===== src/rtl/avr_lsu_pkg.sv =====
// Shared definitions for the AVR load/store unit: addressing modes, address map, FSM and region encodings.
package avr_lsu_pkg;

  localparam logic [2:0] LSU_DIRECT  = 3'd0;
  localparam logic [2:0] LSU_IND     = 3'd1;
  localparam logic [2:0] LSU_POSTINC = 3'd2;
  localparam logic [2:0] LSU_PREDEC  = 3'd3;
  localparam logic [2:0] LSU_DISP    = 3'd4;

  localparam logic [15:0] IO_BASE   = 16'h0020;
  localparam logic [15:0] SRAM_BASE = 16'h0060;

  typedef enum logic [1:0] {
    ST_IDLE = 2'd0,
    ST_IO   = 2'd1,
    ST_MEM  = 2'd2,
    ST_DONE = 2'd3
  } lsu_state_e;

  typedef enum logic [1:0] {
    RGN_REG  = 2'd0,
    RGN_IO   = 2'd1,
    RGN_SRAM = 2'd2
  } lsu_region_e;

endpackage


===== src/rtl/avr_lsu_agen.sv =====
// Effective-address generator: computes ea, the written-back pointer and the target region.
module avr_lsu_agen
  import avr_lsu_pkg::*;
(
  input  logic [2:0]  mode,
  input  logic [15:0] addr,
  input  logic [15:0] ptr,
  input  logic [5:0]  disp,
  output logic [15:0] ea,
  output logic [15:0] ptr_next,
  output lsu_region_e region,
  output logic        illegal
);

  // All arithmetic wraps modulo 2^16, matching the core's 16-bit pointer pairs.
  always_comb begin
    ea       = ptr;
    ptr_next = ptr;
    case (mode)
      LSU_DIRECT:  ea = addr;
      LSU_POSTINC: ptr_next = ptr + 16'd1;
      LSU_PREDEC: begin
        ea       = ptr - 16'd1;
        ptr_next = ptr - 16'd1;
      end
      LSU_DISP:    ea = ptr + {10'd0, disp};
      default: ;
    endcase
  end

  always_comb begin
    region = RGN_SRAM;
    if (ea < IO_BASE)        region = RGN_REG;
    else if (ea < SRAM_BASE) region = RGN_IO;
  end

  assign illegal = (mode > LSU_DISP);

endmodule


===== src/rtl/avr_lsu.sv =====
// AVR load/store unit: latches a core access, drives the I/O strobe or SRAM handshake bus, reports completion.
module avr_lsu
  import avr_lsu_pkg::*;
#(
  parameter int ADDR_W      = 16,
  parameter int TIMEOUT_CYC = 255
) (
  input  logic              CLK,
  input  logic              RST,
  input  logic              cmd_valid,
  input  logic              cmd_write,
  input  logic [2:0]        cmd_mode,
  input  logic [15:0]       cmd_addr,
  input  logic [15:0]       cmd_ptr,
  input  logic [5:0]        cmd_disp,
  input  logic [7:0]        cmd_wdata,
  output logic              busy,
  output logic              done,
  output logic              err,
  output logic [7:0]        rdata,
  output logic              ptr_we,
  output logic [15:0]       ptr_out,
  output logic [5:0]        io_addr,
  output logic              io_we,
  output logic              io_re,
  output logic [7:0]        io_wdata,
  input  logic [7:0]        io_rdata,
  output logic              mem_req,
  output logic              mem_we,
  output logic [ADDR_W-1:0] mem_addr,
  output logic [7:0]        mem_wdata,
  input  logic [7:0]        mem_rdata,
  input  logic              mem_ack
);

  localparam int CNT_W = $clog2(TIMEOUT_CYC + 1);

  lsu_state_e  state, state_nxt;
  lsu_region_e region;
  logic [15:0] ea, ptr_next, ea_q, ptr_q;
  logic        illegal, fault, accept, timeout_hit;
  logic        write_q, ptr_upd_q, err_q;
  logic [7:0]  wdata_q, rdata_q;
  logic [5:0]  io_addr_q;
  logic [CNT_W-1:0] cnt;

  avr_lsu_agen u_agen (
    .mode     (cmd_mode),
    .addr     (cmd_addr),
    .ptr      (cmd_ptr),
    .disp     (cmd_disp),
    .ea       (ea),
    .ptr_next (ptr_next),
    .region   (region),
    .illegal  (illegal)
  );

  assign accept      = (state == ST_IDLE) && cmd_valid;
  assign fault       = illegal || (region == RGN_REG);
  assign timeout_hit = (cnt == CNT_W'(TIMEOUT_CYC - 1));

  always_ff @(posedge CLK) begin
    if (RST) state <= ST_IDLE;
    else     state <= state_nxt;
  end

  always_comb begin
    state_nxt = state;
    case (state)
      ST_IDLE: if (cmd_valid) begin
        if (fault)                  state_nxt = ST_DONE;
        else if (region == RGN_IO)  state_nxt = ST_IO;
        else                        state_nxt = ST_MEM;
      end
      ST_IO:   state_nxt = ST_DONE;
      ST_MEM:  if (mem_ack || timeout_hit) state_nxt = ST_DONE;
      ST_DONE: state_nxt = ST_IDLE;
      default: state_nxt = ST_IDLE;
    endcase
  end

  always_comb begin
    busy    = (state != ST_IDLE);
    done    = (state == ST_DONE);
    err     = done && err_q;
    ptr_we  = done && ptr_upd_q && !err_q;
    io_we   = (state == ST_IO) && write_q;
    io_re   = (state == ST_IO) && !write_q;
    mem_req = (state == ST_MEM);
    mem_we  = mem_req && write_q;
  end

  always_ff @(posedge CLK) begin
    if (RST) begin
      write_q   <= 1'b0;
      ptr_upd_q <= 1'b0;
      err_q     <= 1'b0;
      ea_q      <= '0;
      ptr_q     <= '0;
      io_addr_q <= '0;
      wdata_q   <= '0;
      rdata_q   <= '0;
      cnt       <= '0;
    end else begin
      case (state)
        ST_IDLE: if (accept) begin
          write_q   <= cmd_write;
          ptr_upd_q <= (cmd_mode == LSU_POSTINC) || (cmd_mode == LSU_PREDEC);
          err_q     <= fault;
          ea_q      <= ea;
          ptr_q     <= ptr_next;
          io_addr_q <= ea[5:0] - IO_BASE[5:0];
          wdata_q   <= cmd_wdata;
          rdata_q   <= '0;
          cnt       <= '0;
        end
        ST_IO: if (!write_q) rdata_q <= io_rdata;
        ST_MEM: begin
          // Ack wins over timeout when both land in the same cycle.
          if (mem_ack) begin
            if (!write_q) rdata_q <= mem_rdata;
          end else if (timeout_hit) begin
            err_q <= 1'b1;
          end else begin
            cnt <= cnt + 1'b1;
          end
        end
        default: ;
      endcase
    end
  end

  assign rdata     = rdata_q;
  assign ptr_out   = ptr_q;
  assign io_addr   = io_addr_q;
  assign io_wdata  = wdata_q;
  assign mem_addr  = ea_q[ADDR_W-1:0];
  assign mem_wdata = wdata_q;

endmodule


===== config.mk =====
export PLATFORM = ihp-sg13g2
export DESIGN_NAME = avr_lsu
export DESIGN_NICKNAME = d
export VERILOG_FILES = /design/src/rtl/avr_lsu_pkg.sv /design/src/rtl/avr_lsu_agen.sv /design/src/rtl/avr_lsu.sv
export SDC_FILE = /design/constraint.sdc
export NUM_CORES = 1
export LEC_CHECK = 0
export ABC_CLOCK_PERIOD_IN_PS = 2500
export BUFFER_PORTS_ARGS = -buffer_cell sg13g2_buf_2
export CAP_MARGIN = 20
export CORE_UTILIZATION = 60
export CTS_BUF_LIST = sg13g2_buf_2
export DETAILED_ROUTE_END_ITERATION = 10
export PLACE_DENSITY = 0.89
export SYNTH_ARGS = -nofsm -noshare
export SYNTH_HDL_FRONTEND = slang
export SYNTH_SLANG_ARGS = --single-unit

===== constraint.sdc =====
create_clock -name CLK -period 2.5 [get_ports CLK]
set_input_delay 0.125 -clock CLK [delete_from_list [all_inputs] [get_ports CLK]]
set_output_delay 0.125 -clock CLK [all_outputs]
set_load 0.005 [all_outputs]

==> results.py, run 1 <==
metrics = {
    "pwr": {
        "swShare": 0.234,
        "seq_power_share": 0.635,
        "p_leak_nw": 281,
        "power_frac_comb": 0.212,
        "p_int_mw": 1.78,
        "vdd_drop_max_mv": 2.58,
        "p_sw_mw": 0.544,
        "power_density_nw_per_um2": 227,
        "clock_power_share": 0.153,
        "finalPower_mw": 2.33,
    },
    "placed_design": {
        "place_ws_ns": 0.517,
        "dpl-instance-area_um2": 9910,
        "finalWeightedCongestion": 0.542,
        "post-place-cells": 810,
        "dp_hpwl_mm": 17.1,
        "portBuffers": 139,
    },
    "synthesis": {
        "synth.yosys.seq_area_share": 0.359,
        "syn_area_um2": 8460,
        "yosys_warnings": 1,
        "synth_seq_cells": 62,
        "ys.flop_type": "dfrbpq_1",
        "synth_cell_types": 35,
        "syn_area_per_cell_um2": 13.5,
        "syn_inst": 626,
    },
    "floorplanning": {
        "die_area_um2": 23600,
        "io_pins": 140,
        "initial_core_util": 0.612,
        "fp.coreArea_um2": 13800,
        "die_h_um": 154,
        "taps": 0,
        "num_rows": 31,
        "die_w_um": 154,
    },
    "detailed_routing": {
        "drc": 0,
        "drt_first_pass_iters": 5,
        "via_per_inst": 6.28,
        "wire_per_inst_um": 24.8,
        "drt_wl_total_mm": 20.8,
        "vias": 5268,
        "ant_nets": 0,
        "dr.first_iter.drc_count": 544,
    },
    "clock_network": {
        "cts-resized-gates": 0,
        "clock_sinks": 62,
        "cts_setup_buffers": 0,
        "cts-root-buf": "buf_2",
        "htree_levels": 4,
        "clk_pin_slew_ns": 0.05,
        "holdBufCountCts": 10,
        "tritoncts": "done",
        "clock_latency_ns": 0.32,
        "cts-buffers-inserted": 17,
        "clk_path_buf_depth": 2,
    },
    "min_path": {
        "min_path_type": "input port to flip-flop",
        "min_to": "rdata[2]",
        "hold_start": "io_rdata[2]",
        "whs_path_depth": 3,
    },
    "global_route": {
        "track_usage": 0.119,
        "antenna_found_initial": 0,
        "grt-ovfl-total": 0,
        "grt_pass1_wl_mm": 32.9,
        "grt_max_degree": 17,
        "grt_pass1_vias": 5087,
    },
    "worst_setup_path": {
        "crit_chain": "buf_2 -> buf_1 -> buf_1 -> nand3b_1 -> nor3_2 -> a221oi_1 -> nor4_2 -> nand4_1 -> or4_1 -> or2_1 -> o21ai_1",
        "path_delay_family": "simple AND/OR/NAND/NOR gates",
        "r2r_start": "state[1]",
        "cp_max_fo": 7,
        "r2r_setup_slack_ns": 0.96,
        "cp.required_ns": 2.68,
        "arrival_ns": 1.90,
        "worstReg2RegEnd": "write_q",
        "cp-start-kind": "input port",
        "cp_slowest_cell": "nor3_2",
        "path_class": "input port to flip-flop",
        "critPathBufInv": 3,
        "crit_path_max_incr_delay_ns": 0.24,
        "path_common_cell": "buf_1",
        "reg2reg_depth": 7,
        "end_kind": "flip-flop",
    },
    "timing": {
        "hold_slack_ns": 0.0534,
        "finalMaxSlewViolations": 0,
        "setup_ws_ns": 0.782,
        "drv_fanout": 1,
        "hold_viol": 0,
        "period_minus_slack_ns": 1.72,
        "rsz0062_at_grt": "false",
        "fmax_mhz": 582,
        "fin_crit_sh": 0.687,
        "fin_worst_skew_ns": 0.0129,
        "fin_tns_setup_ns": 0,
        "finalSetupViolations": 0,
        "worstMarginPinSlew_ns": 0.409,
        "relSlewSlack": 0.837,
    },
    "cells_and_area": {
        "n_fill_cell": 637,
        "layout.nets": 909,
        "stdcell_count": 839,
        "area_growth_pct": 21.0,
        "num_antenna_cells": 0,
        "fin_util": 0.740,
        "fin_area_um2": 10200,
        "drive_gt1_frac": 0.195,
    },
    "run_status": {
        "status": "finished with violations",
        "violations": "max-fanout violations",
    },
    "flow_run": {
        "maxCapViolations": 0,
    },
}
==> synthesized netlist by cell type (7+ instances only) <==
library cell | instances | share of area
nor2b_1 | 14 | 0.015
a221oi_1 | 29 | 0.050
nand4_1 | 9 | 0.012
nor3_1 | 55 | 0.059
nand2_1 | 76 | 0.065
a21oi_1 | 43 | 0.046
buf_1 | 51 | 0.044
buf_2 | 8 | 0.0086
a21o_1 | 9 | 0.014
nor2_1 | 70 | 0.060
a22oi_1 | 17 | 0.022
dfrbpq_1 | 62 | 0.36
o21ai_1 | 35 | 0.038
and3_1 | 7 | 0.011
inv_1 | 23 | 0.015
and2_1 | 12 | 0.013
nor4_1 | 9 | 0.012
nand2b_1 | 7 | 0.0075
nand3_1 | 14 | 0.015
xor2_1 | 8 | 0.014
xnor2_1 | 30 | 0.051
==> worst max-delay path by stage <==
stage	end	cells past startpoint	from	slack, ns
finish	state[0]	11	cmd_mode[1]	0.78
global route	state[0]	11	cmd_mode[1]	0.68
CTS	state[0]	11	cmd_mode[1]	0.84
detailed placement	state[0]	11	cmd_mode[1]	0.52
global placement	err_q	10	cmd_ptr[1]	0.63
floorplan	err_q	10	cmd_ptr[2]	0.88
==> layout make-up <==
class,count,area (um^2),share of cell area
Clock inverter,2,10.9,0.00106
Timing Repair Buffer,201,1800,0.176
Inverter,23,125,0.0122
Tie cell,62,450,0.0439
Clock buffer,17,154,0.0151
Multi-Input combinational cell,472,4660,0.455
Sequential cell,62,3040,0.297
==> power groups by stage <==
stage	registers [mW]	logic (mW)	clock network (mW)
5_1_grt	1.48	0.545	0.403
4_1_cts	1.48	0.488	0.362
3_3_place_gp	1.49	0.461	0
6_report	1.48	0.495	0.356
3_5_place_dp	1.50	0.476	0
2_1_floorplan	1.49	0.290	0
==> layer usage <==
metal	vias to the layer above	global-route usage	wire length, um	part of all wire
Metal5	-	0	87	0.0042
Metal3	266	0.179	9150	0.44
Metal2	2410	0.312	10300	0.49
Metal4	14	0.00155	1350	0.065
Metal1	2578	-	-	-
==> cell families after synthesis <==
logic type | Yosys count | synth area share
other cells | 1 | 0.000858
xor+xnor | 38 | 0.0652
simple gates | 295 | 0.305
mux | 5 | 0.0107
compound gates | 134 | 0.170
buf+inv | 91 | 0.0894
flops | 62 | 0.359
==> registers in the layout (all words and copies together), names as in the netlist <==
register / cells
cnt: 8
err_q: 1
io_addr: 1
io_wdata: 8
mem_addr: 16
ptr_out: 16
ptr_upd_q: 1
rdata: 8
state: 2
write_q: 1
==> tightest hold or removal path, delay by kind of cell <==
kind,cells,cell delay (ns)
and+or+nand+nor,1,0.05
AOI/OAI and AO/OA,1,0.10
buffers and inverters,1,0.06
==> cells in the final DEF (no fill, tap or decap), types with 10 or more instances in the layout <==
master	count
a21oi_1	43
a221oi_1	29
a22oi_1	17
and2_1	12
buf_1	52
buf_2	156
dfrbpq_1	62
dlygate4sd3_1	10
inv_1	25
nand2_1	76
nand3_1	14
nor2_1	70
nor2b_1	14
nor3_1	55
o21ai_1	35
tiehi	62
xnor2_1	30
Power figures use the tool's default switching activity.
==> run 2: changes to the inputs <==
--- a/config.mk
+++ b/config.mk
@@ -5,13 +5,14 @@
 export SDC_FILE = /design/constraint.sdc
 export NUM_CORES = 1
 export LEC_CHECK = 0
-export ABC_CLOCK_PERIOD_IN_PS = 2500
+export ABC_AREA = 1
+export ABC_CLOCK_PERIOD_IN_PS = 1600
 export BUFFER_PORTS_ARGS = -buffer_cell sg13g2_buf_2
 export CAP_MARGIN = 20
-export CORE_UTILIZATION = 60
+export CORE_UTILIZATION = 54
 export CTS_BUF_LIST = sg13g2_buf_2
 export DETAILED_ROUTE_END_ITERATION = 10
-export PLACE_DENSITY = 0.89
+export PLACE_DENSITY = 0.83
 export SYNTH_ARGS = -nofsm -noshare
 export SYNTH_HDL_FRONTEND = slang
 export SYNTH_SLANG_ARGS = --single-unit
==> constraint.sdc (replaced) <==
create_clock -name CLK -period 1.6 [get_ports CLK]
set_input_delay 0.08 -clock CLK [delete_from_list [all_inputs] [get_ports CLK]]
set_output_delay 0.08 -clock CLK [all_outputs]
set_load 0.005 [all_outputs]
==> run 2 against run 1 <==
Net effect: the run still ends with max-fanout violations unresolved; sequential power is 57% higher; critical endpoint is now state[1]; total power rose by 56%; sequential share of layout area barely moved; routed wire length is 0.98% lower; largest power group unchanged; largest cell class unchanged; global-route usage down 0.21 points; highest routed layer unchanged; clock-buffer cell count stayed put.
==> results.py, run 2 <==
metrics = {
    "run_status": {
        "status": "finished with violations",
        "violations": "max-fanout violations",
    },
    "clock_network": {
        "clk_path_buf_depth": 2,
        "clock_latency_ns": 0.32,
        "htree_levels": 4,
        "clk_pin_slew_ns": 0.05,
        "clock_sinks": 62,
        "cts-root-buf": "buf_2",
        "cts-buffers-inserted": 17,
        "tritoncts": "done",
    },
    "synthesis": {
        "synthTopCellsByCount": "nand2_1 (102), inv_1 (70), nor2_1 (70), o21ai_1 (65), dfrbpq_1 (62)",
        "syn_area_um2": 7470,
        "ys.flop_type": "dfrbpq_1",
        "syn_inst": 583,
        "synth_seq_cells": 62,
        "synth_top_area_frac": 0.406,
        "syn_area_per_cell_um2": 12.8,
        "yosys_warnings": 1,
        "yosys.area.top_type": "dfrbpq_1",
        "synth.yosys.seq_area_share": 0.406,
        "synth_cell_types": 33,
        "synth_area_leaders": "dfrbpq_1 (41%), nand2_1 (9.9%), o21ai_1 (7.9%)",
        "synth_most_common_cell": "nand2_1",
    },
    "placed_design": {
        "post-place-cells": 852,
        "portBuffers": 139,
        "dp_hpwl_mm": 15.9,
        "finalWeightedCongestion": 0.578,
    },
    "worst_setup_path": {
        "path_class": "input port to flip-flop",
        "reg2reg_depth": 8,
        "worstReg2RegEnd": "mem_addr[2]",
        "end_kind": "flip-flop",
        "cp_max_fo": 5,
        "arrival_ns": 1.65,
        "cp.required_ns": 1.78,
        "r2r_start": "state[0]",
        "r2r_setup_slack_ns": 0.18,
        "cp-start-kind": "input port",
    },
    "floorplanning": {
        "die_area_um2": 23300,
        "die_h_um": 153,
        "die_w_um": 153,
        "io_pins": 140,
        "fp.coreArea_um2": 13300,
        "taps": 0,
        "initial_core_util": 0.563,
        "num_rows": 30,
    },
    "min_path": {
        "whs_path_depth": 3,
        "hold_start": "mem_rdata[4]",
        "min_to": "rdata[4]",
        "min_path_type": "input port to flip-flop",
    },
    "cells_and_area": {
        "stdcell_count": 900,
        "layout.nets": 970,
        "area_growth_pct": 36.9,
        "num_antenna_cells": 0,
        "drive_gt1_frac": 0.204,
        "final_cell_mix": "buf_2 (160), buf_1 (103), nand2_1 (101)",
        "mostFrequentLayoutCell": "buf_2",
    },
    "global_route": {
        "grt_pass1_vias": 4738,
        "grt-ovfl-total": 0,
        "grt_pass1_wl_mm": 31.3,
        "track_usage": 0.117,
        "grt_max_degree": 17,
        "antenna_found_initial": 0,
    },
    "pwr": {
        "power_density_nw_per_um2": 355,
        "p_leak_nw": 248,
        "vdd_drop_max_mv": 9.01,
        "finalPower_mw": 3.63,
    },
    "timing": {
        "period_minus_slack_ns": 1.47,
        "finalMaxSlewViolations": 0,
        "worstMarginPinSlew_ns": 0.297,
        "relSlewSlack": 0.882,
        "finalSetupViolations": 0,
        "drv_fanout": 1,
        "hold_slack_ns": 0.0599,
        "fmax_mhz": 681,
        "fin_worst_skew_ns": 0.0200,
        "fin_crit_sh": 0.918,
        "hold_viol": 0,
    },
    "detailed_routing": {
        "drt_first_pass_iters": 5,
        "drc": 0,
        "ant_nets": 0,
        "vias": 5037,
        "drt_wl_total_mm": 20.6,
        "wire_per_inst_um": 22.9,
        "dr.first_iter.drc_count": 446,
        "via_per_inst": 5.60,
    },
    "flow_run": {
        "maxCapViolations": 0,
    },
}
[run 2: area by class of cell]
cell class	instances	area, um^2
Multi-Input combinational cell	409	3660
Fill cell	625	3050
Sequential cell	62	3040
Timing Repair Buffer	274	2500
Tie cell	62	450
Inverter	74	415
Clock buffer	17	154
Clock inverter	2	10.9
[run 2: cells by family after synthesis]
logic type | after synthesis | synth area share
simple gates | 252 | 0.274
compound gates | 149 | 0.197
buf+inv | 111 | 0.106
flops | 62 | 0.406
xor+xnor | 8 | 0.0155
other cells | 1 | 0.000971
[run 2: critical path, stage by stage]
cell,delay [ns]
buf_2,0.08
nor2_2,0.07
nand4_1,0.16
nor3_2,0.14
nand4_1,0.11
buf_2,0.12
nor3_2,0.14
xnor2_1,0.11
nand2_1,0.06
nand2_1,0.07
nor2_1,0.10
nand2_2,0.07
nor2b_2,0.06
nand3_1,0.11
nand3_1,0.08
nor2b_2,0.04
nor3_2,0.05
[run 2: power by group]
part	internal, mW	total [mW]	switching [mW]
registers	2.26	2.32	0.0526
clock network	0.209	0.562	0.352
logic	0.334	0.754	0.419
[run 2: per-stage QoR]
| step | TNS [ns] | worst slack, ns | utilization | instance area, um^2 |
|---|---|---|---|---|
| detailed placement | -0.981 | -0.219 | 0.720 | 9570 |
| CTS | 0 | 0.0778 | 0.759 | 10100 |
| finish | 0 | 0.132 | 0.770 | 10200 |
| floorplan | -0.225 | -0.0975 | - | 7920 |
| global placement | -0.556 | -0.149 | 0.720 | 9570 |
| global route | -0.00546 | -0.00546 | 0.770 | 10200 |
[run 2: how the worst max path moves through the flow]
stage | start | to | slack [ns] | cells past startpoint
after floorplan | cmd_ptr[0] | state[1] | -0.1 | 15
after global placement | cmd_ptr[0] | state[1] | -0.15 | 20
after detailed placement | cmd_ptr[0] | state[1] | -0.22 | 20
after CTS | state[0] | cnt[7] | 0.08 | 10
after global routing | state[0] | mem_addr[2] | -0.005 | 8
final | cmd_ptr[1] | state[1] | 0.13 | 17
[run 2: timing repair]
item	in CTS	in global routing
hold buffers	21	7
endpoints found under the setup margin	0	13
endpoints found under the hold margin	19	5
setup buffers	0	1
resized for setup	0	9
[run 2: routing by layer]
layer   GRT usage  wire length (um)  vias up  share of wire
Metal1          -                 -     2538              -
Metal2      0.303             10400     2251           0.50
Metal3      0.175              8810      241           0.43
Metal4    0.00608              1380        7          0.067
Metal5          0                36        -         0.0017
==> run 3: changes to the inputs <==
--- a/config.mk
+++ b/config.mk
@@ -9,10 +9,11 @@
 export ABC_CLOCK_PERIOD_IN_PS = 1600
 export BUFFER_PORTS_ARGS = -buffer_cell sg13g2_buf_2
 export CAP_MARGIN = 20
+export CORE_ASPECT_RATIO = 1.25
 export CORE_UTILIZATION = 54
 export CTS_BUF_LIST = sg13g2_buf_2
 export DETAILED_ROUTE_END_ITERATION = 10
-export PLACE_DENSITY = 0.83
+export PLACE_DENSITY = 0.86
 export SYNTH_ARGS = -nofsm -noshare
 export SYNTH_HDL_FRONTEND = slang
 export SYNTH_SLANG_ARGS = --single-unit
==> run 3 against run 2 <==
Net effect: the run still ends with max-fanout violations unresolved; clock-buffer cell count stayed put; clock skew fell by 0.0090 ns; combinational power about the same; global-route usage down 0.28 points; routed wire length decreased by 3.5%; worst hold slack got worse by 0.033 ns; critical path depth decreased by 1; total power is 0.21% higher.
==> results.py, run 3 (same netlist as run 2, synthesis figures left out) <==
metrics = {
    "run_status": {
        "status": "finished with violations",
        "violations": "max-fanout violations",
    },
    "pwr": {
        "p_int_mw": 2.81,
        "vdd_drop_max_mv": 6.23,
        "p_leak_nw": 254,
        "power_frac_comb": 0.208,
        "p_sw_mw": 0.829,
        "seq_power_share": 0.636,
        "clock_power_share": 0.156,
        "power_density_nw_per_um2": 356,
        "swShare": 0.228,
    },
    "cells_and_area": {
        "fin_area_um2": 10200,
        "final_cell_mix": "buf_2 (160), nand2_1 (102), buf_1 (102)",
        "stdcell_count": 900,
        "num_antenna_cells": 0,
        "mostFrequentLayoutCell": "buf_2",
        "layout.nets": 970,
        "multi_input_area_um2": 3650,
        "area_growth_pct": 36.9,
        "regArea_um2": 3040,
        "n_fill_cell": 664,
        "drive_gt1_frac": 0.201,
    },
    "global_route": {
        "antenna_found_initial": 0,
        "grt_pass1_vias": 4759,
        "track_usage": 0.114,
        "grt_util_metal2": 0.310,
        "grt_max_degree": 17,
        "metal3_usage": 0.158,
        "grt_use_metal4": 0.00684,
        "grt_pass1_wl_mm": 30.6,
        "grt.busiest_layer": "Metal2",
        "grt-ovfl-total": 0,
    },
    "worst_setup_path": {
        "cp-start-kind": "input port",
        "arrival_ns": 1.69,
        "cp.required_ns": 1.79,
        "end_kind": "flip-flop",
        "critPathBufInv": 2,
        "cp_slowest_cell": "nand4_1",
        "crit_path_max_incr_delay_ns": 0.16,
        "path_class": "input port to flip-flop",
        "path_common_cell": "nand3_1",
        "path_delay_family": "simple AND/OR/NAND/NOR gates",
        "crit_chain": "buf_2 -> nor2_2 -> nand4_1 -> nor3_2 -> buf_1 -> nand2_1 -> o21ai_1 -> a21o_1 -> nand3_1 -> a21oi_1 -> nand2_1 -> nor2_1 -> nand3_1 -> nand3_1 -> nor2b_2 -> nor3_2",
        "cp_max_fo": 5,
    },
    "clock_network": {
        "clock_sinks": 62,
        "cts_setup_buffers": 0,
        "cts-buffers-inserted": 17,
        "cts-root-buf": "buf_2",
        "clk_pin_slew_ns": 0.06,
        "clock_latency_ns": 0.31,
        "htree_levels": 4,
        "tritoncts": "done",
        "clk_path_buf_depth": 2,
    },
    "placed_design": {
        "finalWeightedCongestion": 0.518,
        "dpl-instance-area_um2": 9590,
        "portBuffers": 139,
        "dp_hpwl_mm": 15.8,
        "post-place-cells": 853,
    },
    "detailed_routing": {
        "dr.first_iter.drc_count": 273,
        "drt_wl_total_mm": 19.9,
        "via_per_inst": 5.54,
        "drt_first_pass_iters": 5,
        "ant_nets": 0,
        "drc": 0,
        "wire_per_inst_um": 22.1,
        "vias": 4982,
    },
    "timing": {
        "relSlewSlack": 0.895,
        "drv_fanout": 1,
        "fin_crit_sh": 0.940,
        "fin_worst_skew_ns": 0.0110,
        "finalMaxSlewViolations": 0,
        "period_minus_slack_ns": 1.50,
        "finalSetupViolations": 0,
        "fin_tns_setup_ns": 0,
        "worstMarginPinSlew_ns": 0.264,
        "fmax_mhz": 665,
        "hold_viol": 0,
    },
    "floorplanning": {
        "fp.coreArea_um2": 13400,
        "die_w_um": 140,
        "io_pins": 140,
        "die_area_um2": 23400,
        "die_h_um": 167,
        "initial_core_util": 0.556,
        "num_rows": 34,
        "taps": 0,
    },
    "flow_run": {
        "maxCapViolations": 0,
    },
    "min_path": {
        "min_path_type": "input port to flip-flop",
    },
}
## run 3: power groups by stage
stage	Sequential, mW	Combinational, mW	Clock, mW
after detailed placement	2.35	0.683	0
final	2.32	0.755	0.568
after CTS	2.32	0.732	0.577
after global routing	2.32	0.832	0.641
after floorplan	2.34	0.360	0
after global placement	2.34	0.663	0
## run 3: area by class of cell
class / instances / share of cell area
inverter: 74 / 0.0404
timing repair buffer: 274 / 0.245
multi-input combinational: 409 / 0.357
clock inverter: 2 / 0.00106
clock buffer: 17 / 0.0151
sequential: 62 / 0.297
tie: 62 / 0.0440
## run 3: layer usage
metal | vias to the layer above | wire [um]
Metal1 | 2540 | -
Metal2 | 2248 | 11000
Metal3 | 192 | 7830
Metal4 | 2 | 1080
Metal5 | - | 13
## run 3: worst register-to-register path: stages (launching register included)
cell,delay (ns)
dfrbpq_1,0.21
nor2_1,0.15
inv_1,0.08
nor2_1,0.08
buf_1,0.17
buf_1,0.18
buf_1,0.23
o21ai_1,0.10
a21oi_1,0.08
## run 3: timing repair
item                                    4_1_cts  5_1_grt
endpoints found under the setup margin        0        3
hold buffers                                 25        3
endpoints found under the hold margin        23        2
gates resized for setup                       0        3
## run 3: final timing paths
| check | from | endpoint | slack, ns | cells past startpoint |
|---|---|---|---|---|
| hold / removal | mem_rdata[6] | rdata[6] | 0.03 | 3 |
| hold reg to reg | mem_addr[15] | mem_addr[15] | 0.30 | 2 |
| setup reg to reg | state[0] | ptr_out[10] | 0.18 | 8 |
| setup / recovery | cmd_ptr[1] | state[1] | 0.1 | 16 |
## run 3: through the flow
step / hold slack [ns] / power, mW / utilization / worst slack, ns
finish: 0.0265 / 3.64 / 0.761 / 0.0964
global route: 0.00312 / 3.80 / 0.761 / -0.0511
CTS: 0.000306 / 3.63 / 0.756 / 0.124
detailed placement: 0.256 / 3.03 / 0.713 / -0.206
global placement: 0.248 / 3.01 / 0.713 / -0.125
floorplan: 0.179 / 2.70 / - / -0.0975
